This design was run with a modified .lib file in place of the original IHP SG13G2 PDK's. Gate delays, capacitances and power were changed (see the excerpt below), so these are not the results of the original IHP SG13G2. The PDK's .lef, .gds and wire RC files are unchanged.

--- config.mk ---
export PLATFORM = ihp-sg13g2
export DESIGN_NAME = sdram_arbiter_flat
export DESIGN_NICKNAME = d
export VERILOG_FILES = /design/src/rtl/sdram_pkg.sv /design/src/rtl/sdram_arbiter_if.sv /design/src/rtl/sdram_arbiter.sv /design/src/flat_wrapper.sv
export SDC_FILE = /design/constraint.sdc
export NUM_CORES = 1
export LEC_CHECK = 0
export ABC_AREA = 1
export BUFFER_PORTS_ARGS = -buffer_cell sg13g2_buf_2
export CORE_AREA = 18 18 81 84
export CTS_CLUSTER_DIAMETER = 40
export DETAILED_ROUTE_END_ITERATION = 10
export DIE_AREA = 0 0 99 102
export GPL_TIMING_DRIVEN = 0
export HOLD_SLACK_MARGIN = 0.1
export LIB_FILES = /design/modified/sg13g2_stdcell_typ_1p20V_25C.lib
export PLACE_DENSITY = 0.78
export SLEW_MARGIN = 10
export SYNTH_ARGS = -nofsm -noshare
export SYNTH_HDL_FRONTEND = slang
export SYNTH_SLANG_ARGS = --single-unit
--- constraint.sdc ---
create_clock -name clk -period 1.9 [get_ports clk]
set_clock_uncertainty 0.15 [all_clocks]
set_input_delay 0.38 -clock clk [delete_from_list [all_inputs] [get_ports clk]]
set_output_delay 0.38 -clock clk [all_outputs]
set_load 0.1 [all_outputs]
--- src/rtl/sdram_pkg.sv ---
// Shared definitions for the SDRAM command arbiter: command encodings
// {cs_n, ras_n, cas_n, we_n}, bus widths and the arbiter state type.
package sdram_pkg;

   localparam int unsigned CmdWidth  = 4;
   localparam int unsigned AddrWidth = 12;
   localparam int unsigned BankWidth = 2;

   localparam logic [CmdWidth-1:0] CmdNop  = 4'b0111;
   localparam logic [CmdWidth-1:0] CmdPre  = 4'b0010;
   localparam logic [CmdWidth-1:0] CmdAref = 4'b0001;
   localparam logic [CmdWidth-1:0] CmdAct  = 4'b0011;
   localparam logic [CmdWidth-1:0] CmdWr   = 4'b0100;
   localparam logic [CmdWidth-1:0] CmdRd   = 4'b0101;
   localparam logic [CmdWidth-1:0] CmdMrs  = 4'b0000;

   typedef enum logic [2:0] {
      StInit  = 3'd0,
      StArbit = 3'd1,
      StAref  = 3'd2,
      StWrite = 3'd3,
      StRead  = 3'd4
   } state_e;

endpackage

--- src/rtl/sdram_arbiter_if.sv ---
// Bundle of the init/refresh/write/read request paths and the shared SDRAM
// command bus. The arbiter takes the slave view; requesters take the master.
interface sdram_arbiter_if;
   import sdram_pkg::*;

   logic                 flag_init_end;
   logic [CmdWidth-1:0]  init_cmd;
   logic [AddrWidth-1:0] init_addr;

   logic                 ref_req;
   logic [CmdWidth-1:0]  ref_cmd;
   logic [AddrWidth-1:0] ref_addr;
   logic [BankWidth-1:0] ref_bank;
   logic                 flag_ref_end;
   logic                 ref_en;

   logic                 wr_req;
   logic [CmdWidth-1:0]  wr_cmd;
   logic [AddrWidth-1:0] wr_addr;
   logic [BankWidth-1:0] wr_bank;
   logic                 flag_wr_end;
   logic                 wr_en;

   logic                 rd_req;
   logic [CmdWidth-1:0]  rd_cmd;
   logic [AddrWidth-1:0] rd_addr;
   logic [BankWidth-1:0] rd_bank;
   logic                 flag_rd_end;
   logic                 rd_en;

   logic [CmdWidth-1:0]  sdram_cmd;
   logic [AddrWidth-1:0] sdram_addr;
   logic [BankWidth-1:0] sdram_bank;
   logic                 arb_busy;

   modport slave (
      input  flag_init_end, init_cmd, init_addr,
      input  ref_req, ref_cmd, ref_addr, ref_bank, flag_ref_end,
      input  wr_req, wr_cmd, wr_addr, wr_bank, flag_wr_end,
      input  rd_req, rd_cmd, rd_addr, rd_bank, flag_rd_end,
      output ref_en, wr_en, rd_en,
      output sdram_cmd, sdram_addr, sdram_bank, arb_busy
   );

   modport master (
      output flag_init_end, init_cmd, init_addr,
      output ref_req, ref_cmd, ref_addr, ref_bank, flag_ref_end,
      output wr_req, wr_cmd, wr_addr, wr_bank, flag_wr_end,
      output rd_req, rd_cmd, rd_addr, rd_bank, flag_rd_end,
      input  ref_en, wr_en, rd_en,
      input  sdram_cmd, sdram_addr, sdram_bank, arb_busy
   );

endinterface

--- src/rtl/sdram_arbiter.sv ---
// SDRAM command arbiter: after init completes, grants the bus to refresh,
// write or read by fixed priority and muxes the owner's command onto it.
// Optional macro SDRAM_ARB_RR_EN makes write/read ties alternate round-robin.
module sdram_arbiter
   import sdram_pkg::*;
#(
   parameter logic [CmdWidth-1:0] NOP = CmdNop
) (
   input logic            clk,
   input logic            rst,
   sdram_arbiter_if.slave bus
);

   state_e state_q, state_d;
   logic   ref_en_q, ref_en_d;
   logic   wr_en_q, wr_en_d;
   logic   rd_en_q, rd_en_d;
   logic   wr_wins;
   logic   grant_ref, grant_wr, grant_rd;

   // Grants are only decoded in ARBIT; refresh always pre-empts write/read.
   assign grant_ref = (state_q == StArbit) && bus.ref_req;
   assign grant_wr  = (state_q == StArbit) && !bus.ref_req && bus.wr_req &&
                      (!bus.rd_req || wr_wins);
   assign grant_rd  = (state_q == StArbit) && !bus.ref_req && bus.rd_req && !grant_wr;

`ifdef SDRAM_ARB_RR_EN
   logic rr_wr_q, rr_wr_d;

   assign wr_wins = rr_wr_q;

   // Whichever of write/read was granted last loses the next tie.
   always_comb begin
      rr_wr_d = rr_wr_q;
      if (grant_wr) begin
         rr_wr_d = 1'b0;
      end else if (grant_rd) begin
         rr_wr_d = 1'b1;
      end
   end

   // Tie-break pointer register, favouring write out of reset.
   always_ff @(posedge clk) begin
      if (rst) begin
         rr_wr_q <= 1'b1;
      end else begin
         rr_wr_q <= rr_wr_d;
      end
   end
`else
   assign wr_wins = 1'b1;
`endif

   // Next-state and one-shot enable decode.
   always_comb begin
      state_d  = state_q;
      ref_en_d = 1'b0;
      wr_en_d  = 1'b0;
      rd_en_d  = 1'b0;
      unique case (state_q)
         StInit: begin
            if (bus.flag_init_end) state_d = StArbit;
         end
         StArbit: begin
            if (grant_ref) begin
               state_d  = StAref;
               ref_en_d = 1'b1;
            end else if (grant_wr) begin
               state_d = StWrite;
               wr_en_d = 1'b1;
            end else if (grant_rd) begin
               state_d = StRead;
               rd_en_d = 1'b1;
            end
         end
         StAref: begin
            if (bus.flag_ref_end) state_d = StArbit;
         end
         StWrite: begin
            if (bus.flag_wr_end) state_d = StArbit;
         end
         StRead: begin
            if (bus.flag_rd_end) state_d = StArbit;
         end
         default: state_d = StInit;
      endcase
   end

   // State and enable registers; enables line up with the first granted cycle.
   always_ff @(posedge clk) begin
      if (rst) begin
         state_q  <= StInit;
         ref_en_q <= 1'b0;
         wr_en_q  <= 1'b0;
         rd_en_q  <= 1'b0;
      end else begin
         state_q  <= state_d;
         ref_en_q <= ref_en_d;
         wr_en_q  <= wr_en_d;
         rd_en_q  <= rd_en_d;
      end
   end

   assign bus.ref_en   = ref_en_q;
   assign bus.wr_en    = wr_en_q;
   assign bus.rd_en    = rd_en_q;
   assign bus.arb_busy = (state_q != StArbit);

   // Bus mux: the current owner's command/address/bank, NOP when idle.
   always_comb begin
      bus.sdram_cmd  = NOP;
      bus.sdram_addr = '0;
      bus.sdram_bank = '0;
      unique case (state_q)
         StInit: begin
            bus.sdram_cmd  = bus.init_cmd;
            bus.sdram_addr = bus.init_addr;
         end
         StAref: begin
            bus.sdram_cmd  = bus.ref_cmd;
            bus.sdram_addr = bus.ref_addr;
            bus.sdram_bank = bus.ref_bank;
         end
         StWrite: begin
            bus.sdram_cmd  = bus.wr_cmd;
            bus.sdram_addr = bus.wr_addr;
            bus.sdram_bank = bus.wr_bank;
         end
         StRead: begin
            bus.sdram_cmd  = bus.rd_cmd;
            bus.sdram_addr = bus.rd_addr;
            bus.sdram_bank = bus.rd_bank;
         end
         default: begin
            bus.sdram_cmd  = NOP;
            bus.sdram_addr = '0;
            bus.sdram_bank = '0;
         end
      endcase
   end

endmodule

--- src/flat_wrapper.sv ---
// flat-port wrapper written by rule: the top's interface ports become plain ports
module sdram_arbiter_flat import sdram_pkg::*;
#(
   parameter logic [CmdWidth-1:0] NOP = CmdNop
)
  (clk, rst, bus_flag_init_end, bus_init_cmd, bus_init_addr, bus_ref_req, bus_ref_cmd, bus_ref_addr, bus_ref_bank, bus_flag_ref_end, bus_wr_req, bus_wr_cmd, bus_wr_addr, bus_wr_bank, bus_flag_wr_end, bus_rd_req, bus_rd_cmd, bus_rd_addr, bus_rd_bank, bus_flag_rd_end, bus_ref_en, bus_wr_en, bus_rd_en, bus_sdram_cmd, bus_sdram_addr, bus_sdram_bank, bus_arb_busy);
  sdram_arbiter_if bus_i ();
  input logic clk;
  input logic rst;
  input wire logic [$bits(bus_i.flag_init_end)-1:0] bus_flag_init_end;
  input wire logic [$bits(bus_i.init_cmd)-1:0] bus_init_cmd;
  input wire logic [$bits(bus_i.init_addr)-1:0] bus_init_addr;
  input wire logic [$bits(bus_i.ref_req)-1:0] bus_ref_req;
  input wire logic [$bits(bus_i.ref_cmd)-1:0] bus_ref_cmd;
  input wire logic [$bits(bus_i.ref_addr)-1:0] bus_ref_addr;
  input wire logic [$bits(bus_i.ref_bank)-1:0] bus_ref_bank;
  input wire logic [$bits(bus_i.flag_ref_end)-1:0] bus_flag_ref_end;
  input wire logic [$bits(bus_i.wr_req)-1:0] bus_wr_req;
  input wire logic [$bits(bus_i.wr_cmd)-1:0] bus_wr_cmd;
  input wire logic [$bits(bus_i.wr_addr)-1:0] bus_wr_addr;
  input wire logic [$bits(bus_i.wr_bank)-1:0] bus_wr_bank;
  input wire logic [$bits(bus_i.flag_wr_end)-1:0] bus_flag_wr_end;
  input wire logic [$bits(bus_i.rd_req)-1:0] bus_rd_req;
  input wire logic [$bits(bus_i.rd_cmd)-1:0] bus_rd_cmd;
  input wire logic [$bits(bus_i.rd_addr)-1:0] bus_rd_addr;
  input wire logic [$bits(bus_i.rd_bank)-1:0] bus_rd_bank;
  input wire logic [$bits(bus_i.flag_rd_end)-1:0] bus_flag_rd_end;
  output wire logic [$bits(bus_i.ref_en)-1:0] bus_ref_en;
  output wire logic [$bits(bus_i.wr_en)-1:0] bus_wr_en;
  output wire logic [$bits(bus_i.rd_en)-1:0] bus_rd_en;
  output wire logic [$bits(bus_i.sdram_cmd)-1:0] bus_sdram_cmd;
  output wire logic [$bits(bus_i.sdram_addr)-1:0] bus_sdram_addr;
  output wire logic [$bits(bus_i.sdram_bank)-1:0] bus_sdram_bank;
  output wire logic [$bits(bus_i.arb_busy)-1:0] bus_arb_busy;
  assign bus_i.flag_init_end = bus_flag_init_end;
  assign bus_i.init_cmd = bus_init_cmd;
  assign bus_i.init_addr = bus_init_addr;
  assign bus_i.ref_req = bus_ref_req;
  assign bus_i.ref_cmd = bus_ref_cmd;
  assign bus_i.ref_addr = bus_ref_addr;
  assign bus_i.ref_bank = bus_ref_bank;
  assign bus_i.flag_ref_end = bus_flag_ref_end;
  assign bus_i.wr_req = bus_wr_req;
  assign bus_i.wr_cmd = bus_wr_cmd;
  assign bus_i.wr_addr = bus_wr_addr;
  assign bus_i.wr_bank = bus_wr_bank;
  assign bus_i.flag_wr_end = bus_flag_wr_end;
  assign bus_i.rd_req = bus_rd_req;
  assign bus_i.rd_cmd = bus_rd_cmd;
  assign bus_i.rd_addr = bus_rd_addr;
  assign bus_i.rd_bank = bus_rd_bank;
  assign bus_i.flag_rd_end = bus_flag_rd_end;
  assign bus_ref_en = bus_i.ref_en;
  assign bus_wr_en = bus_i.wr_en;
  assign bus_rd_en = bus_i.rd_en;
  assign bus_sdram_cmd = bus_i.sdram_cmd;
  assign bus_sdram_addr = bus_i.sdram_addr;
  assign bus_sdram_bank = bus_i.sdram_bank;
  assign bus_arb_busy = bus_i.arb_busy;
  sdram_arbiter #(.NOP(NOP)) u_core (.clk(clk), .rst(rst), .bus(bus_i));
endmodule
--- ihp-sg13g2_excerpts/config.mk ---
# Some lines of ihp-sg13g2/config.mk
# The design's config.mk overrides what is set with ?=.
export DONT_USE_CELLS += \
sg13g2_lgcp_1 \
sg13g2_sighold \
sg13g2_slgcp_1 \
sg13g2_dfrbp_2
export IO_PLACER_V ?= Metal2
export IO_PLACER_H ?= Metal3
export CORE_MARGIN ?= 17.5
export PLACE_DENSITY ?= 0.65
export MIN_ROUTING_LAYER    ?= Metal2
export MAX_ROUTING_LAYER    ?= Metal5
--- ihp-sg13g2_excerpts/tech.lef ---
# Some lines of ihp-sg13g2/lef/sg13g2_tech.lef
LAYER Metal1
  TYPE ROUTING ;
  DIRECTION HORIZONTAL ;
  PITCH 0.42 ;
  WIDTH 0.16 ;
END Metal1
LAYER Metal2
  TYPE ROUTING ;
  DIRECTION VERTICAL ;
  PITCH 0.48 ;
  WIDTH 0.20 ;
END Metal2
LAYER Metal3
  TYPE ROUTING ;
  DIRECTION HORIZONTAL ;
  PITCH 0.42 ;
  WIDTH 0.20 ;
END Metal3
LAYER Metal4
  TYPE ROUTING ;
  DIRECTION VERTICAL ;
  PITCH 0.48 ;
  WIDTH 0.20 ;
END Metal4
LAYER Metal5
  TYPE ROUTING ;
  DIRECTION HORIZONTAL ;
  PITCH 0.42 ;
  WIDTH 0.20 ;
END Metal5
# Some lines of ihp-sg13g2/lef/sg13g2_stdcell.lef
SITE CoreSite
  CLASS CORE ;
  SIZE 0.48 BY 3.78 ;
END CoreSite
--- ihp-sg13g2_excerpts/setRC.tcl ---
# Some lines of ihp-sg13g2/setRC.tcl
# Resistance in kohm and capacitance in pF, per um of wire. Final timing uses extracted values instead.
set_layer_rc -layer Metal2 -resistance 2.53519E-03 -capacitance 1.69121E-04
set_layer_rc -layer Metal3 -resistance 1.54329E-03 -capacitance 1.82832E-04
set_layer_rc -layer Metal4 -resistance 6.31424E-04 -capacitance 1.66454E-04
set_layer_rc -layer Metal5 -resistance 6.84051E-04 -capacitance 8.57431E-05
set_wire_rc -signal -resistance 2.07259E-03 -capacitance 1.73072E-04
set_wire_rc -clock -resistance 2.48603E-03 -capacitance 1.44812E-04
--- ihp-sg13g2_excerpts/modified/cells.lib ---
/* modified .lib (not the original values) */
/* An excerpt, not the whole library; the values are the modified ones that the flow read. Cells:
   for some kinds of gate, the type with the most instances after synthesis of the first run. It
   also covers part of the worst setup path after layout of the first run. Some of that path's arcs
   have their delay table, with only the index points near the path's slews and loads. Of an arc's
   conditions, only those that set its delay on the path are kept. Further tables are examples, with
   their first few index points only. Everything else is left out. */
/* /design/modified/sg13g2_stdcell_typ_1p20V_25C.lib (modified) */
library (sg13g2_stdcell_typ_1p20V_25C) {
  delay_model : table_lookup;
  capacitive_load_unit (1,pf);
  leakage_power_unit : "1pW";
  time_unit : "1ns";
  voltage_unit : "1V";
  input_threshold_pct_fall : 50;
  input_threshold_pct_rise : 50;
  nom_voltage : 1.2;
  output_threshold_pct_fall : 50;
  output_threshold_pct_rise : 50;
  slew_lower_threshold_pct_fall : 20;
  slew_lower_threshold_pct_rise : 20;
  slew_upper_threshold_pct_fall : 80;
  slew_upper_threshold_pct_rise : 80;
  power_lut_template (POWER_7x7ds1) {
    variable_1 : input_transition_time;
    variable_2 : total_output_net_capacitance;
  }
  lu_table_template (TIMING_DELAY_7x7ds1) {
    variable_1 : input_net_transition;
    variable_2 : total_output_net_capacitance;
  }
  power_lut_template (passive_POWER_7x1ds1) {
    variable_1 : input_transition_time;
  }
  cell (sg13g2_a22oi_1) {
    area : 10.8486;
    cell_leakage_power : 218.018;
    pin (Y) {
      direction : "output";
      function : "!((A1*A2)+(B1*B2))";
      timing () {
        related_pin : "B2";
        timing_sense : negative_unate;
        timing_type : combinational;
        when : "(A1 * !A2)";
        cell_rise (TIMING_DELAY_7x7ds1) {
          index_1 ("0.0186, 0.0966");
          index_2 ("0.001, 0.0234, 0.039");
          values ( \
            "0.0659837, 0.244744, 0.366306", \
            "0.10357, 0.292482, 0.414515" \
          );
        }
      }
      internal_power () {
        related_pin : "B2";
        rise_power (POWER_7x7ds1) {
          index_1 ("0.0186, 0.0966, 0.174");
          index_2 ("0.001, 0.0234");
          values ( \
            "0.0027888, 0.00305214", \
            "0.00250341, 0.00280845", \
            "0.00255989, 0.00278753" \
          );
        }
      }
    }
    pin (A1) {
      direction : "input";
      capacitance : 0.0026691;
      rise_capacitance : 0.00264929;
      fall_capacitance : 0.00268892;
    }
    pin (A2) {
      direction : "input";
      capacitance : 0.00266229;
      rise_capacitance : 0.00270647;
      fall_capacitance : 0.00261812;
    }
    pin (B1) {
      direction : "input";
      capacitance : 0.00261257;
      rise_capacitance : 0.00273054;
      fall_capacitance : 0.0024946;
    }
    pin (B2) {
      direction : "input";
      capacitance : 0.00259324;
      rise_capacitance : 0.00264776;
      fall_capacitance : 0.00253872;
    }
  }
  cell (sg13g2_buf_8) {
    area : 23.5872;
    cell_leakage_power : 775.813;
    pin (X) {
      direction : "output";
      function : "A";
      timing () {
        related_pin : "A";
        timing_sense : positive_unate;
        timing_type : combinational;
        cell_fall (TIMING_DELAY_7x7ds1) {
          index_1 ("0.0186, 0.0966, 0.174, 0.3294");
          index_2 ("0.001, 0.1872");
          values ( \
            "0.0920396, 0.187733", \
            "0.146289, 0.243748", \
            "0.182408, 0.283027", \
            "0.234584, 0.342339" \
          );
        }
      }
    }
    pin (A) {
      direction : "input";
      capacitance : 0.00685262;
      rise_capacitance : 0.00696708;
      fall_capacitance : 0.00673818;
    }
  }
  cell (sg13g2_dfrbpq_1) {
    area : 48.9888;
    cell_leakage_power : 709.617;
    pin (Q) {
      direction : "output";
      function : "IQ";
    }
    pin (CLK) {
      direction : "input";
      capacitance : 0.00229883;
      rise_capacitance : 0.00246456;
      fall_capacitance : 0.00210549;
      internal_power () {
        rise_power (passive_POWER_7x1ds1) {
          index_1 ("0.0186, 0.0966");
          values ( \
            "0.0131457, 0.012686" \
          );
        }
      }
    }
    pin (D) {
      direction : "input";
      capacitance : 0.00117828;
      rise_capacitance : 0.00116991;
      fall_capacitance : 0.00118667;
    }
    pin (RESET_B) {
      direction : "input";
      capacitance : 0.00422193;
      rise_capacitance : 0.00423017;
      fall_capacitance : 0.00421506;
    }
    ff (IQ,IQN) {
      clear : "RESET_B'";
      clocked_on : "CLK";
      next_state : "D";
    }
  }
  cell (sg13g2_dfrbpq_2) {
    area : 50.8032;
    pin (Q) {
      direction : "output";
      function : "IQ";
      timing () {
        related_pin : "CLK";
        timing_sense : non_unate;
        timing_type : rising_edge;
        cell_rise (TIMING_DELAY_7x7ds1) {
          index_1 ("0.0186, 0.0966, 0.174");
          index_2 ("0.001, 0.0468");
          values ( \
            "0.269641, 0.385184", \
            "0.330095, 0.445624", \
            "0.371451, 0.486954" \
          );
        }
      }
    }
    pin (CLK) {
      direction : "input";
      capacitance : 0.00230662;
      rise_capacitance : 0.00247263;
      fall_capacitance : 0.00211294;
    }
    pin (D) {
      direction : "input";
      capacitance : 0.00118132;
      rise_capacitance : 0.00117306;
      fall_capacitance : 0.00118959;
    }
    pin (RESET_B) {
      direction : "input";
      capacitance : 0.0042585;
      rise_capacitance : 0.0042671;
      fall_capacitance : 0.00425133;
    }
    ff (IQ,IQN) {
      clear : "RESET_B'";
      clocked_on : "CLK";
      next_state : "D";
    }
  }
  cell (sg13g2_inv_1) {
    area : 5.4432;
    cell_leakage_power : 64.8933;
    pin (Y) {
      direction : "output";
      function : "!(A)";
    }
    pin (A) {
      direction : "input";
      capacitance : 0.00206456;
      rise_capacitance : 0.00210182;
      fall_capacitance : 0.00202731;
    }
  }
  cell (sg13g2_inv_4) {
    area : 10.8864;
    pin (Y) {
      direction : "output";
      function : "!(A)";
      timing () {
        related_pin : "A";
        timing_sense : negative_unate;
        timing_type : combinational;
        cell_rise (TIMING_DELAY_7x7ds1) {
          index_1 ("0.0186, 0.0966, 0.174");
          index_2 ("0.001, 0.0936, 0.156");
          values ( \
            "0.0245637, 0.124082, 0.18789", \
            "0.045667, 0.186431, 0.252708", \
            "0.0558172, 0.2357, 0.309942" \
          );
        }
      }
    }
    pin (A) {
      direction : "input";
      capacitance : 0.00807919;
      rise_capacitance : 0.00822406;
      fall_capacitance : 0.00793426;
    }
  }
  cell (sg13g2_nand2_1) {
    area : 7.2576;
    cell_leakage_power : 71.4961;
    pin (Y) {
      direction : "output";
      function : "!(A*B)";
      internal_power () {
        related_pin : "B";
        rise_power (POWER_7x7ds1) {
          index_1 ("0.0186, 0.0966");
          index_2 ("0.001, 0.0234, 0.039");
          values ( \
            "0.00235932, 0.00253777, 0.00250792", \
            "0.00217481, 0.00237313, 0.00237941" \
          );
        }
      }
    }
    pin (A) {
      direction : "input";
      capacitance : 0.00259734;
      rise_capacitance : 0.00263488;
      fall_capacitance : 0.0025598;
    }
    pin (B) {
      direction : "input";
      capacitance : 0.00268031;
      rise_capacitance : 0.00278643;
      fall_capacitance : 0.00257418;
    }
  }
  cell (sg13g2_nand3_1) {
    area : 9.072;
    pin (Y) {
      direction : "output";
      function : "!(A*B*C)";
      timing () {
        related_pin : "B";
        timing_sense : negative_unate;
        timing_type : combinational;
        cell_fall (TIMING_DELAY_7x7ds1) {
          index_1 ("0.0966, 0.174, 0.3294");
          index_2 ("0.001, 0.0234");
          values ( \
            "0.135605, 0.381441", \
            "0.164907, 0.435385", \
            "0.204417, 0.527581" \
          );
        }
      }
    }
    pin (A) {
      direction : "input";
      capacitance : 0.00259179;
      rise_capacitance : 0.00262417;
      fall_capacitance : 0.00255942;
    }
    pin (B) {
      direction : "input";
      capacitance : 0.00270854;
      rise_capacitance : 0.00280342;
      fall_capacitance : 0.00261366;
    }
    pin (C) {
      direction : "input";
      capacitance : 0.00268125;
      rise_capacitance : 0.00279023;
      fall_capacitance : 0.00257228;
    }
  }
  cell (sg13g2_nor2_2) {
    area : 10.8864;
    pin (Y) {
      direction : "output";
      function : "!(A+B)";
      timing () {
        related_pin : "B";
        timing_sense : negative_unate;
        timing_type : combinational;
        cell_fall (TIMING_DELAY_7x7ds1) {
          index_1 ("0.0186, 0.0966");
          index_2 ("0.001, 0.0234");
          values ( \
            "0.0185717, 0.0447538", \
            "0.0363153, 0.0818268" \
          );
        }
      }
    }
    pin (A) {
      direction : "input";
      capacitance : 0.00487479;
      rise_capacitance : 0.00483638;
      fall_capacitance : 0.00491319;
    }
    pin (B) {
      direction : "input";
      capacitance : 0.00470763;
      rise_capacitance : 0.00483094;
      fall_capacitance : 0.00458431;
    }
  }
  cell (sg13g2_nor3_1) {
    area : 9.072;
    cell_leakage_power : 87.4774;
    pin (Y) {
      direction : "output";
      function : "!(A+B+C)";
    }
    pin (A) {
      direction : "input";
      capacitance : 0.00252922;
      rise_capacitance : 0.00249491;
      fall_capacitance : 0.00256353;
    }
    pin (B) {
      direction : "input";
      capacitance : 0.0025387;
      rise_capacitance : 0.00253063;
      fall_capacitance : 0.00254678;
    }
    pin (C) {
      direction : "input";
      capacitance : 0.00243496;
      rise_capacitance : 0.00249999;
      fall_capacitance : 0.00236993;
    }
  }
  cell (sg13g2_tiehi) {
    area : 7.2576;
    cell_leakage_power : 82.4539;
    pin (L_HI) {
      direction : "output";
      function : "1";
    }
  }
}
(results with the modified .lib)
After elaboration in Yosys (flattened, before gate mapping) --
Index checks and enable logic that the tools add are counted.
Storage, ports and cells: register bits after elaboration 6, logic and storage cells 41, input bits 79, output and inout bits 22
Operators by class: reduce and logical (&&, ||, !) cells 12, equal/unequal tests 10, multiplexer cells 14, bitwise gates (word level) 1
Operators by type and width (number):
- 12-bit case mux with 4 select lines | 1
- 3-bit two-way mux | 7
- 4-bit case mux with 4 select lines | 1
- 3-bit case mux with 5 select lines | 1
- 2-bit inequality test (second input constant) | 4
- 3-bit by 2-bit equality test with 1-bit output (second input constant) | 2
- 2-bit case mux with 3 select lines | 1
- 1-bit logical AND | 5
- 5-bit AND reduction | 1
- 4-bit by 2-bit inequality test with 1-bit output (second input constant) | 1
- 4-bit OR reduction | 1
- 3-bit by 1-bit equality test with 1-bit output (second input constant) | 1
- 3-bit equality test (second input constant) | 1
- 3-bit zero test | 1
- 1-bit two-way mux | 3
- 3-bit by 1-bit inequality test with 1-bit output (second input constant) | 1
- 3-bit OR reduction | 1
- 1-bit zero test | 2
- 2-bit OR reduction | 1
- 1-bit inverter | 1

Depth between registers and ports, before layout --
Gate-level depths: netlist of the first run.
depth after elaboration 9, gate-level depth with buffers 9, mapped depth without buffers 9

Worst setup path after synthesis of the first run --
Ideal clock, no wire load.
path kind flip-flop to output port, start point register u_core.state_q[0], end point output port bus_sdram_cmd[2], cell stages (with the launch flop) 7, setup slack -0.521 ns, path buffers 1, arrival 1.891 ns, data required time 1.370 ns, cell sequence dfrbpq_1 > nor2_2 > inv_4 > nor2_2 > buf_8 > a22oi_1 > nand3_1
On the way: longest elaborated chain between the ends 2, elaborated cells on any way between the ends 5, classes of those cells eq/ne (3); mux (1); reduce/logical (1)
Ends and longest elaborated chain:
- start: declaration | RTL line sdram_arbiter.sv:14 | state_e state_q, state_d;
- start signal: assignment | RTL line sdram_arbiter.sv:92 | state_q <= StInit;
- start signal: assignment | RTL line sdram_arbiter.sv:97 | state_q <= state_d;
- 3-bit equality test (tied with other cells) | RTL line sdram_arbiter.sv:114 | unique case (state_q)
- 4-bit case mux with 4 select lines * | RTL line sdram_arbiter.sv:114
- end: declaration | RTL line flat_wrapper.sv:31 | output wire logic [$bits(bus_i.sdram_cmd)-1:0] bus_sdram_cmd;
Every way passes the cells marked *; elsewhere a longest branch is shown, timed or not.

Worst setup path after layout of the first run --
start point register u_core.state_q[1], end point output port bus_sdram_cmd[2]
The elaborated chain is that of the path after synthesis.

The excerpt's cells in the synthesized netlist of the first run --
Instances and area:
- a22oi_1 | number 29, area 314.6 µm²
- nand2_1 | number 18, area 130.6 µm²
- inv_1 | number 11, area 59.9 µm²
- nor3_1 | number 8, area 72.6 µm²
- dfrbpq_1 | number 6, area 293.9 µm²
- nor2_2 | number 6, area 65.3 µm²
- buf_8 | number 4, area 94.3 µm²
- nand3_1 | number 3, area 27.2 µm²
- inv_4 | number 2, area 21.8 µm²
- tiehi | number 1, area 7.3 µm²
- types not in the excerpt (9) | number 25, area 243.1 µm²
- all cells | number 113, area 1330.7 µm²

Slew, load and delay along the final worst setup path of the first run --
Loads are pin plus wire capacitance. Wire resistance can move a delay away from a plain table lookup.
Launch: path kind flip-flop to output port, clock arrival at the launching flip-flop 0.2026 ns
Arcs:
- dfrbpq_2 | pins CLK->Q, edges rise->rise, wire delay to the input 0.0000 ns, input slew 0.0482 ns, fanout 3, load capacitance 0.0216 pF, cell delay 0.3443 ns, arrival at the output 0.5468 ns
- nor2_2 | pins B->Y, edges rise->fall, wire delay to the input 0.0004 ns, input slew 0.0899 ns, fanout 2, load capacitance 0.0142 pF, cell delay 0.0606 ns, arrival at the output 0.6078 ns
- inv_4 | pins A->Y, edges fall->rise, wire delay to the input 0.0001 ns, input slew 0.0402 ns, fanout 3, load capacitance 0.0145 pF, cell delay 0.0465 ns, arrival at the output 0.6544 ns
- nor2_2 | pins A->Y, edges rise->fall, wire delay to the input 0.0001 ns, input slew 0.0372 ns, fanout 2, load capacitance 0.0106 pF, cell delay 0.0403 ns, arrival at the output 0.6948 ns
- buf_8 | pins A->X, edges fall->fall, wire delay to the input 0.0001 ns, input slew 0.0314 ns, fanout 3, load capacitance 0.0340 pF, cell delay 0.1178 ns, arrival at the output 0.8127 ns
- buf_16 | pins A->X, edges fall->fall, wire delay to the input 0.0006 ns, input slew 0.0406 ns, fanout 2, load capacitance 0.0360 pF, cell delay 0.1164 ns, arrival at the output 0.9297 ns
- buf_16 | pins A->X, edges fall->fall, wire delay to the input 0.0006 ns, input slew 0.0338 ns, fanout 8, load capacitance 0.0381 pF, cell delay 0.1122 ns, arrival at the output 1.0426 ns
- a22oi_1 | pins B2->Y, edges fall->rise, wire delay to the input 0.0008 ns, input slew 0.0340 ns, fanout 1, load capacitance 0.0048 pF, cell delay 0.1044 ns, arrival at the output 1.1478 ns
- nand3_1 | pins B->Y, edges rise->fall, wire delay to the input 0.0001 ns, input slew 0.1080 ns, fanout 1, load capacitance 0.0102 pF, cell delay 0.2422 ns, arrival at the output 1.3901 ns
- buf_8 | pins A->X, edges fall->fall, wire delay to the input 0.0002 ns, input slew 0.1912 ns, fanout 1, load capacitance 0.1072 pF, cell delay 0.2443 ns, arrival at the output 1.6346 ns
End of the path: arrival 1.6371 ns, data required time 1.3700 ns, setup slack -0.2671 ns

(results with the modified .lib)
==> results of run 1 <==
==> report_power, final <==
group          total [uW]  internal (uW)  switching, uW
registers             235            228           7.28
logic                1140            420            724
clock network        52.1           27.8           24.2
total                1430            676            756
==> worst reg2reg max path, stage by stage, from the launching register on <==
cell and delay (ns):
dfrbpq_2 0.33, inv_4 0.05, buf_1 0.09, buf_1 0.10, buf_1 0.12, buf_1 0.11, buf_1 0.09, buf_1 0.11
buf_1 0.12, buf_2 0.13, nor4_1 0.04, nor2_1 0.08, inv_1 0.08, nor3_2 0.10, nor2_1 0.04, nor3_1 0.07
==> through the flow <==
| stage | setup TNS [ns] | area (um2) | cells | setup WS [ns] | utilization (%) |
|---|---|---|---|---|---|
| 2_1_floorplan | -1.228 | 1421 | 118 | -0.4746 | - |
| 3_3_place_gp | -0.07537 | 2328 | 218 | -0.03238 | 58.05 |
| 3_5_place_dp | -5.748 | 2371 | 224 | -0.5291 | 59.14 |
| 4_1_cts | -1.834 | 3115 | 253 | -0.1739 | 77.69 |
| 5_1_grt | -5.284 | 3322 | 265 | -0.4207 | 82.85 |
| 6_report | -3.510 | 3322 | 265 | -0.2671 | 82.85 |
==> placed cells by master (no fill, tap or decap) <==
cell / instances
inv_4: 3
nor2_1: 8
buf_2: 88
nor2b_1: 5
a221oi_1: 2
nor2_2: 6
nor3_1: 7
nand3_1: 3
a21oi_1: 3
a21oi_2: 1
a21o_1: 1
nand2_1: 5
buf_1: 28
buf_16: 7
tiehi: 6
nor4_2: 1
nand2_2: 14
inv_1: 11
dfrbpq_1: 3
dfrbpq_2: 3
buf_8: 28
nor3_2: 1
nor4_1: 2
a22oi_1: 29
==> repair_timing <==
action	in CTS	in global routing
resized for setup	63	16
setup endpoints to repair	18	18
pin swaps	29	28
setup buffers	27	15
==> Yosys cell counts, drive strengths merged <==
cell type and number:
nand3 3, a221oi 2, nor4 3, a21o 1
nor2 14, a22oi 29, nor3 8, a21oi 4
dfrbpq 6, buf 4, nor2b 5, tiehi 1
inv 14, nand2 19
==> cell type report <==
| class | count | share of cell area [%] |
|---|---|---|
| plain buffers | 4 | 4.151 |
| inverters | 14 | 2.785 |
| clock buffers | 4 | 1.038 |
| repair buffers | 143 | 54.40 |
| flip-flops and latches | 6 | 9.011 |
| tie cells | 6 | 1.311 |
| multi-input cells | 88 | 27.31 |
==> final timing paths <==
path / end / slack (ns) / cells after the start
setup / recovery: bus_sdram_cmd[2] / -0.27 / 9
setup reg to reg: u_core.state_q[0] / -0.10 / 15
hold / removal: u_core.bus.wr_en / 0.21 / 2
hold reg to reg: u_core.bus.ref_en / 0.43 / 3
==> layer usage <==
layer / vias to the layer above / routed length (um) / global-route usage (%)
Metal5: - / 0 / 0
Metal4: 0 / 1003 / 1.081
Metal1: 712 / - / -
Metal3: 134 / 3588 / 14.34
Metal2: 683 / 3703 / 24.21
==> flip-flops by register name (all words and copies together) (netlist names) <==
signal / count
u_core.state_q: 3
u_core.bus.rd_en: 1
u_core.bus.ref_en: 1
u_core.bus.wr_en: 1
==> cell families after synthesis <==
family,after synthesis,share of synthesized area (%)
AO/OA/AOI/OAI,36,29.51
buffers and inverters,18,13.77
flip-flops,6,22.09
other,1,0.5454
AND/OR/NAND/NOR,52,34.09
==> flow_summary.yaml, run 1 <==
outcome:
  status: "finished, violations left"
  violations: "setup timing"
critical_path:
  critical_path.top_delay_family: "buffers and inverters"
  critPathCaptureType: "primary output"
  crit_type: "reg2out"
  slowest_stage: "dfrbpq_2"
  cp-start-kind: "flip-flop"
  worstPathMaxFanout: 8
  cpPeakStageDelay_ns: 0.34
  r2r-start: "u_core.state_q[1]"
  crit_path_start: "u_core.state_q[1]"
  arrival_ns: 1.64
  critPathBufInv: 5
  cp_data_required_time_ns: 1.37
  path_cells: "nor2_2, inv_4, nor2_2, buf_8, buf_16, buf_16, a22oi_1, nand3_1, buf_8"
grt:
  grt_pass1_vias: 1385
  grt_max_degree: 9
  overflow: 0
  antenna_found_initial: 0
  grt_pass1_wl_mm: 10.48
  grt_use_total_pct: 9.637
final_layout:
  seq_area_um2: 299.4
  final_layout_size_suffix_gt1_share_pct: 57.36
  multi_input_area_um2: 907.2
  antenna_cells: 0
  area_growth_syn_to_layout_pct: 149.5
  num-nets-final: 345
  fillerInstances: 145
yosys:
  synthCells: 113
  seq_area_frac_synth_pct: 22.09
  synth_area_mm2: 0.001332
  ys_ff_latch: 6
  ys_warn_count: 1
  synth.largest_area_cell: "a22oi_1"
  ys_types: 19
  synth_top_area_share_pct: 23.64
  syn_area_per_cell_um2: 11.79
  netlist_top_cells_area: "a22oi_1 (24%), dfrbpq_1 (22%), nand2_1 (9.8%), buf_8 (7.1%), nor3_1 (5.5%)"
job:
  drv_cap: 0
detailed_routing:
  drc: 0
  ant_nets: 0
  drt_wl_total_mm: 8.295
  firstDrtPassIters: 4
  via_per_inst: 5.770
  vias: 1529
  avgRoutedWirePerCell_um: 31.30
  first_iter_violations: 229
power_and_ir_drop:
  pwr_density_cell_mw_per_mm2: 430.9
  peakVddDrop_v: 0.003958
  leakage_uw: 0.1128
  p_total_uw: 1432
floorplanning:
  ios: 101
  core_area_mm2: 0.004010
  die_height_um: 102
  initial_core_util_pct: 33.21
  tap-cell-count: 0
  core.rowCount: 17
  die_w_um: 99
  die_area_mm2: 0.01010
place:
  hpwl_mm: 5.037
  portBuffers: 100
  globalplace.congestion: 0.4920
sta:
  final.setup.worst_slack_ns: -0.2671
  maxSlewHeadroom_pct: 87.51
  drv_slew: 0
  hold_viol_final: 0
  period_needed_ns: 2.167
  fanout_violations: 0
  rsz0062_at_grt: "yes"
  period_share_pct: 114.1
  hold_slack_ns: 0.2131
  max_freq_ghz: 0.4614
  tightest_slew_ns: 0.3132
  finalSetupViolations: 20
clock_tree:
  cts_sinks: 6
  numCtsBuffers: 3
  cts_tree: "done"
  cts.clk_slew.worst_paths_ns: 0.06
  cts.root.buffer_cell: "buf_2"
  clk_latency_ns: 0.20
  clk_path_buf_depth: 2
  cts-hold-fix-buffers: 0
  cts-htree-levels: 1
hold_path:
  hp-class: "in2reg"
  hold_path.startpoint: "rst"
Power figures use the tool's default switching activity.
==> inputs of run 2 (changes only) <==
--- a/config.mk
+++ b/config.mk
@@ -14,7 +14,7 @@
 export GPL_TIMING_DRIVEN = 0
 export HOLD_SLACK_MARGIN = 0.1
 export LIB_FILES = /design/modified/sg13g2_stdcell_typ_1p20V_25C.lib
-export PLACE_DENSITY = 0.78
+export PLACE_DENSITY = 0.75
 export SLEW_MARGIN = 10
 export SYNTH_ARGS = -nofsm -noshare
 export SYNTH_HDL_FRONTEND = slang
(results with the modified .lib)
==> run 2 against run 1 <==
  * The run still ends with setup timing unresolved
  * Global-route usage barely moved
  * Setup slack improved by 0.014 ns
  * Hold slack improved by 0.0065 ns
  * Sequential cell count did not move
  * Wire length fell by 12%
  * Critical path type unchanged
  * Via count fell by 9.5%
  * Register-to-register slack improved by 0.55 ns
  * Final area fell by 6.3%
  * Combinational power fell by 5%
==> flow_summary.yaml, run 2 (synthesis results as in run 1) <==
sta:
  fanout_violations: 0
  rsz0062_at_grt: "yes"
  period_share_pct: 113.3
  final.setup.worst_slack_ns: -0.2536
  hold_viol_final: 0
  period_needed_ns: 2.154
  tightest_slew_ns: 0.3170
  maxSlewHeadroom_pct: 87.36
  finalSetupViolations: 18
  hold_slack_ns: 0.2196
  max_freq_ghz: 0.4643
  drv_slew: 0
hold_path:
  hold_path.startpoint: "rst"
  holdPathEnd: "u_core.bus.wr_en"
  hp-class: "in2reg"
  whs_path_depth: 2
critical_path:
  r2r-start: "u_core.state_q[2]"
  path_cells: "nor2_2, inv_4, nor2_2, buf_8, buf_16, buf_16, a22oi_1, nand3_1, buf_8"
  r2r-end: "u_core.state_q[0]"
  reg2regPathDepth: 8
  critical_path.top_delay_family: "buffers and inverters"
  worstPathMaxFanout: 8
  crit_type: "reg2out"
  r2r_slack_ns: 0.45
  critPathCaptureType: "primary output"
  arrival_ns: 1.62
  cp-start-kind: "flip-flop"
  critPathBufInv: 5
  slowest_stage: "dfrbpq_2"
  cpPeakStageDelay_ns: 0.35
  cp_data_required_time_ns: 1.37
final_layout:
  antenna_cells: 0
  fin_cells: 257
  mostFrequentLayoutCells: "buf_2 (91), a22oi_1 (29), buf_8 (23), buf_1 (23), nand2_2 (14)"
  final_common_cell: "buf_2"
  fillerInstances: 171
  final_layout_size_suffix_gt1_share_pct: 57.98
  num-nets-final: 337
  multi_input_area_um2: 899.9
  stdcell_area_mm2: 0.003114
  area_growth_syn_to_layout_pct: 133.8
  largest_register_ffs: 3
  seq_area_um2: 299.4
  top_register: "u_core.state_q"
detailed_routing:
  ant_nets: 0
  first_iter_violations: 114
  vias: 1383
  drt_wl_total_mm: 7.313
  firstDrtPassIters: 4
  via_per_inst: 5.381
  avgRoutedWirePerCell_um: 28.46
  drc: 0
grt:
  overflow: 0
  grt_use_total_pct: 9.679
  grt_max_degree: 9
  grt_pass1_wl_mm: 10.51
  antenna_found_initial: 0
  grt_pass1_vias: 1357
clock_tree:
  clk_path_buf_depth: 2
  numCtsBuffers: 3
  cts_sinks: 6
  cts.root.buffer_cell: "buf_2"
  cts-hold-fix-buffers: 0
  clk_latency_ns: 0.20
  cts-htree-levels: 1
  cts.clk_slew.worst_paths_ns: 0.06
  cts_tree: "done"
floorplanning:
  core.rowCount: 17
  die_area_mm2: 0.01010
  tap-cell-count: 0
  die_height_um: 102
  initial_core_util_pct: 33.21
  die_w_um: 99
  ios: 101
  core_area_mm2: 0.004010
power_and_ir_drop:
  p_comb_share_pct: 79.0
  pwr_density_cell_mw_per_mm2: 440.8
  peakVddDrop_v: 0.004948
  seqPwrFrac_pct: 17.1
  p_switching_uw: 736.4
  p_clk_share_pct: 3.8
  leakage_uw: 0.1202
  p_int_uw: 635.8
  switching_share_pct: 53.66
place:
  portBuffers: 100
  place_area_mm2: 0.002371
  hpwl_mm: 5.339
  globalplace.congestion: 0.5167
  dp.cells: 224
job:
  drv_cap: 0
outcome:
  status: "finished, violations left"
  violations: "setup timing"
## run 2: changes by cell type in the layout (fill, tap and decap cells not counted), sizes merged
| cell | change |
|---|---|
| buf | -8 |
## run 2: power groups by stage
| stage | logic, uW | registers [uW] | clock network, uW |
|---|---|---|---|
| detailed placement | 836 | 243 | 0 |
| floorplan | 652 | 252 | 0 |
| CTS | 1050 | 235 | 54.1 |
| finish | 1080 | 235 | 52.5 |
| global route | 1130 | 236 | 62.3 |
| global placement | 816 | 242 | 0 |
## run 2: per-layer routing
metal / track usage [%] / wire length, um / vias up
Metal3: 14.79 / 3334 / 57
Metal1: - / - / 696
Metal5: 0 / 0 / -
Metal4: 0.8933 / 362 / 0
Metal2: 24.02 / 3617 / 630
## run 2: worst max-delay path by stage
stage	startpoint	end	slack (ns)	depth (start not counted)
2_1_floorplan	u_core.state_q[0]	bus_sdram_cmd[2]	-0.47	6
3_3_place_gp	u_core.state_q[0]	bus_sdram_addr[4]	-0.007	7
3_5_place_dp	u_core.state_q[0]	bus_sdram_addr[4]	-0.54	9
4_1_cts	u_core.state_q[1]	bus_sdram_cmd[2]	-0.18	9
5_1_grt	u_core.state_q[1]	bus_sdram_cmd[2]	-0.34	9
6_report	u_core.state_q[1]	bus_sdram_cmd[2]	-0.25	9
## run 2: metrics by stage
| stage | TNS [ns] | utilization [%] | worst slack [ns] | power (uW) |
|---|---|---|---|---|
| after floorplan | -1.228 | - | -0.4746 | 904.1 |
| after global placement | -0.01368 | 58.05 | -0.006810 | 1058 |
| after detailed placement | -6.066 | 59.14 | -0.5449 | 1078 |
| after CTS | -1.985 | 76.92 | -0.1756 | 1343 |
| after global routing | -4.567 | 77.65 | -0.3367 | 1430 |
| final | -2.793 | 77.65 | -0.2536 | 1372 |
## run 2: worst register-to-register path, delay by kind of cell (launching register included)
kind	cells	stage delay [ns]
buffers and inverters	3	0.36
flip-flops	1	0.35
AND/OR/NAND/NOR	5	0.40
## run 2: final cells by class
type / instances / area share, %
plain buffers: 4 / 4.429
clock buffers: 4 / 1.107
inverters: 14 / 3.030
multi-input cells: 88 / 28.90
flip-flops and latches: 6 / 9.615
tie cells: 6 / 1.399
repair buffers: 135 / 51.52
## run 2: repair_timing
item                                    4_1_cts  5_1_grt
setup buffers                                26        4
pin swaps                                    28       16
gates cloned                                  0        0
endpoints found under the setup margin       18       18
resized for setup                            62        4
==> inputs of run 3 (changes only) <==
==> constraint.sdc (replaced) <==
create_clock -name clk -period 2.5 [get_ports clk]
set_clock_uncertainty 0.15 [all_clocks]
set_input_delay 0.5 -clock clk [delete_from_list [all_inputs] [get_ports clk]]
set_output_delay 0.5 -clock clk [all_outputs]
set_load 0.1 [all_outputs]
(results with the modified .lib)
==> run 3 against run 2 <==
  * Register-to-register slack better by 0.57 ns
  * Via count decreased by 6.9%
  * Largest cell class unchanged
  * The flow now finishes without violations
  * Combinational power down 34%
==> flow_summary.yaml, run 3 (synthesis results as in run 1) <==
clock_tree:
  cts.root.buffer_cell: "buf_2"
  clk_latency_ns: 0.21
  cts.clk_slew.worst_paths_ns: 0.05
  cts_sinks: 6
  cts_tree: "done"
  clk_path_buf_depth: 2
  cts-htree-levels: 1
  numCtsBuffers: 3
detailed_routing:
  ant_nets: 0
  firstDrtPassIters: 4
  avgRoutedWirePerCell_um: 27.08
  wl_metal4_um: 168
  drt_wl_total_mm: 6.309
  wl_metal3_mm: 2.970
  first_iter_violations: 82
  vias: 1287
  drc: 0
  drt-metal2-wl_mm: 3.170
  via_per_inst: 5.524
power_and_ir_drop:
  p_int_uw: 407.5
  p_switching_uw: 530.5
  pwr_density_cell_mw_per_mm2: 359.6
  p_clk_share_pct: 4.3
  seqPwrFrac_pct: 19.1
  switching_share_pct: 56.55
  p_total_uw: 938.1
  peakVddDrop_v: 0.004077
  leakage_uw: 0.1459
  p_comb_share_pct: 76.6
critical_path:
  arrival_ns: 1.72
  r2r-start: "u_core.state_q[2]"
  reg2regPathDepth: 8
  r2r-end: "u_core.state_q[0]"
  slowest_stage: "dfrbpq_2"
  cp_data_required_time_ns: 1.85
  crit_type: "reg2out"
  cp-start-kind: "flip-flop"
  worst-path-stages: 10
  critical_path.top_delay_family: "buffers and inverters"
  path_cells: "inv_4, nor2_2, inv_2, nor2_2, buf_4, buf_8, buf_4, a22oi_1, nand2_1, buf_8"
  worstPathMaxFanout: 8
  cpPeakStageDelay_ns: 0.34
  critPathCaptureType: "primary output"
  r2r_slack_ns: 1.02
  critPathBufInv: 6
place:
  hpwl_mm: 5.176
  globalplace.congestion: 0.5250
  place_area_mm2: 0.002324
  dpl_worst_slack_ns: -0.04665
  portBuffers: 100
floorplanning:
  initial_core_util_pct: 33.21
  die_area_mm2: 0.01010
  core_area_mm2: 0.004010
  die_height_um: 102
  die_w_um: 99
  ios: 101
  core.rowCount: 17
  tap-cell-count: 0
hold_path:
  holdPathEnd: "u_core.bus.wr_en"
  whs_path_depth: 2
  hp-class: "in2reg"
  hold_path.startpoint: "rst"
final_layout:
  num-nets-final: 313
  top_register: "u_core.state_q"
  antenna_cells: 0
  stdcell_area_mm2: 0.002609
  final_layout_size_suffix_gt1_share_pct: 55.79
  postLayoutCoreUtil_pct: 65.07
  mostFrequentLayoutCells: "buf_2 (92), a22oi_1 (29), buf_8 (15), nand2_1 (15), inv_1 (11)"
  largest_register_ffs: 3
  area_growth_syn_to_layout_pct: 95.91
  final_common_cell: "buf_2"
sta:
  tightest_slew_ns: 0.3225
  finalSetupViolations: 0
  maxSlewHeadroom_pct: 87.14
  final.setup.worst_slack_ns: 0.1261
  rsz0062_at_grt: "no"
  drv_slew: 0
  period_needed_ns: 2.374
  fanout_violations: 0
  hold_viol_final: 0
  period_share_pct: 94.95
  fin_tns_setup_ns: 0
  max_freq_ghz: 0.4213
grt:
  grt_use_total_pct: 7.916
  antenna_found_initial: 0
  grt_max_degree: 9
  grt_pass1_vias: 1194
  grt_pass1_wl_mm: 8.704
  overflow: 0
job:
  drv_cap: 0
outcome:
  status: "completed"
==> run 3: cell types whose count changed in the layout (fill, tap and decap cells not counted), sizes merged <==
cell and delta:
buf -24
==> run 3: final cells by class <==
class / count / area (um2)
inverters: 14 / 88.91
plain buffers: 4 / 94.35
repair buffers: 111 / 1190
flip-flops and latches: 6 / 299.4
clock buffers: 4 / 34.47
tie cells: 6 / 43.55
fillers: 225 / 1401
multi-input cells: 88 / 858.2
==> run 3: power groups by stage <==
stage                     Clock (uW)  Combinational (uW)  Sequential [uW]
after floorplan                    0                 480              191
after global placement             0                 607              184
after detailed placement           0                 622              185
after CTS                       41.5                 687              183
after global routing            47.3                 750              180
final                           40.4                 718              179
==> run 3: how the worst max path moves through the flow <==
| stage | startpoint | to | slack [ns] |
|---|---|---|---|
| after floorplan | u_core.state_q[0] | bus_sdram_cmd[2] | 0.005 |
| after global placement | u_core.state_q[0] | bus_sdram_addr[7] | 0.48 |
| after detailed placement | u_core.state_q[0] | bus_sdram_addr[3] | -0.05 |
| after CTS | u_core.state_q[0] | bus_sdram_cmd[2] | 0.02 |
| after global routing | u_core.state_q[1] | bus_sdram_addr[4] | 0.009 |
| final | u_core.state_q[1] | bus_sdram_addr[3] | 0.13 |
==> run 3: worst register-to-register path, stage by stage (launching register included) <==
cell,delay [ns]
dfrbpq_2,0.34
buf_1,0.12
nor2_1,0.08
nand2_2,0.17
nor3_1,0.17
nor2b_1,0.06
inv_1,0.05
nor3_1,0.04
nor3_1,0.10
==> run 3: stage by stage <==
step | hold WS, ns | cells
2_1_floorplan | 0.3013 | 118
3_3_place_gp | 0.3373 | 218
3_5_place_dp | 0.3496 | 224
4_1_cts | 0.3297 | 228
5_1_grt | 0.3202 | 233
6_report | 0.3388 | 233
==> run 3: routing by layer <==
metal   part of all wire [%]  GRT usage (%)  vias to the layer above
Metal2                    50          19.46                      598
Metal3                    47          12.82                       42
Metal1                     -              -                      647
Metal4                   2.7              0                        0
Metal5                     0              0                        -
==> run 3: repair_timing <==
action                                  4_1_cts  5_1_grt
endpoints found under the setup margin       13       13
pin swaps                                     0        2
hold buffers                                  0        0
resized for setup                            26       11
setup buffers                                 0        5
gates cloned                                  0        0
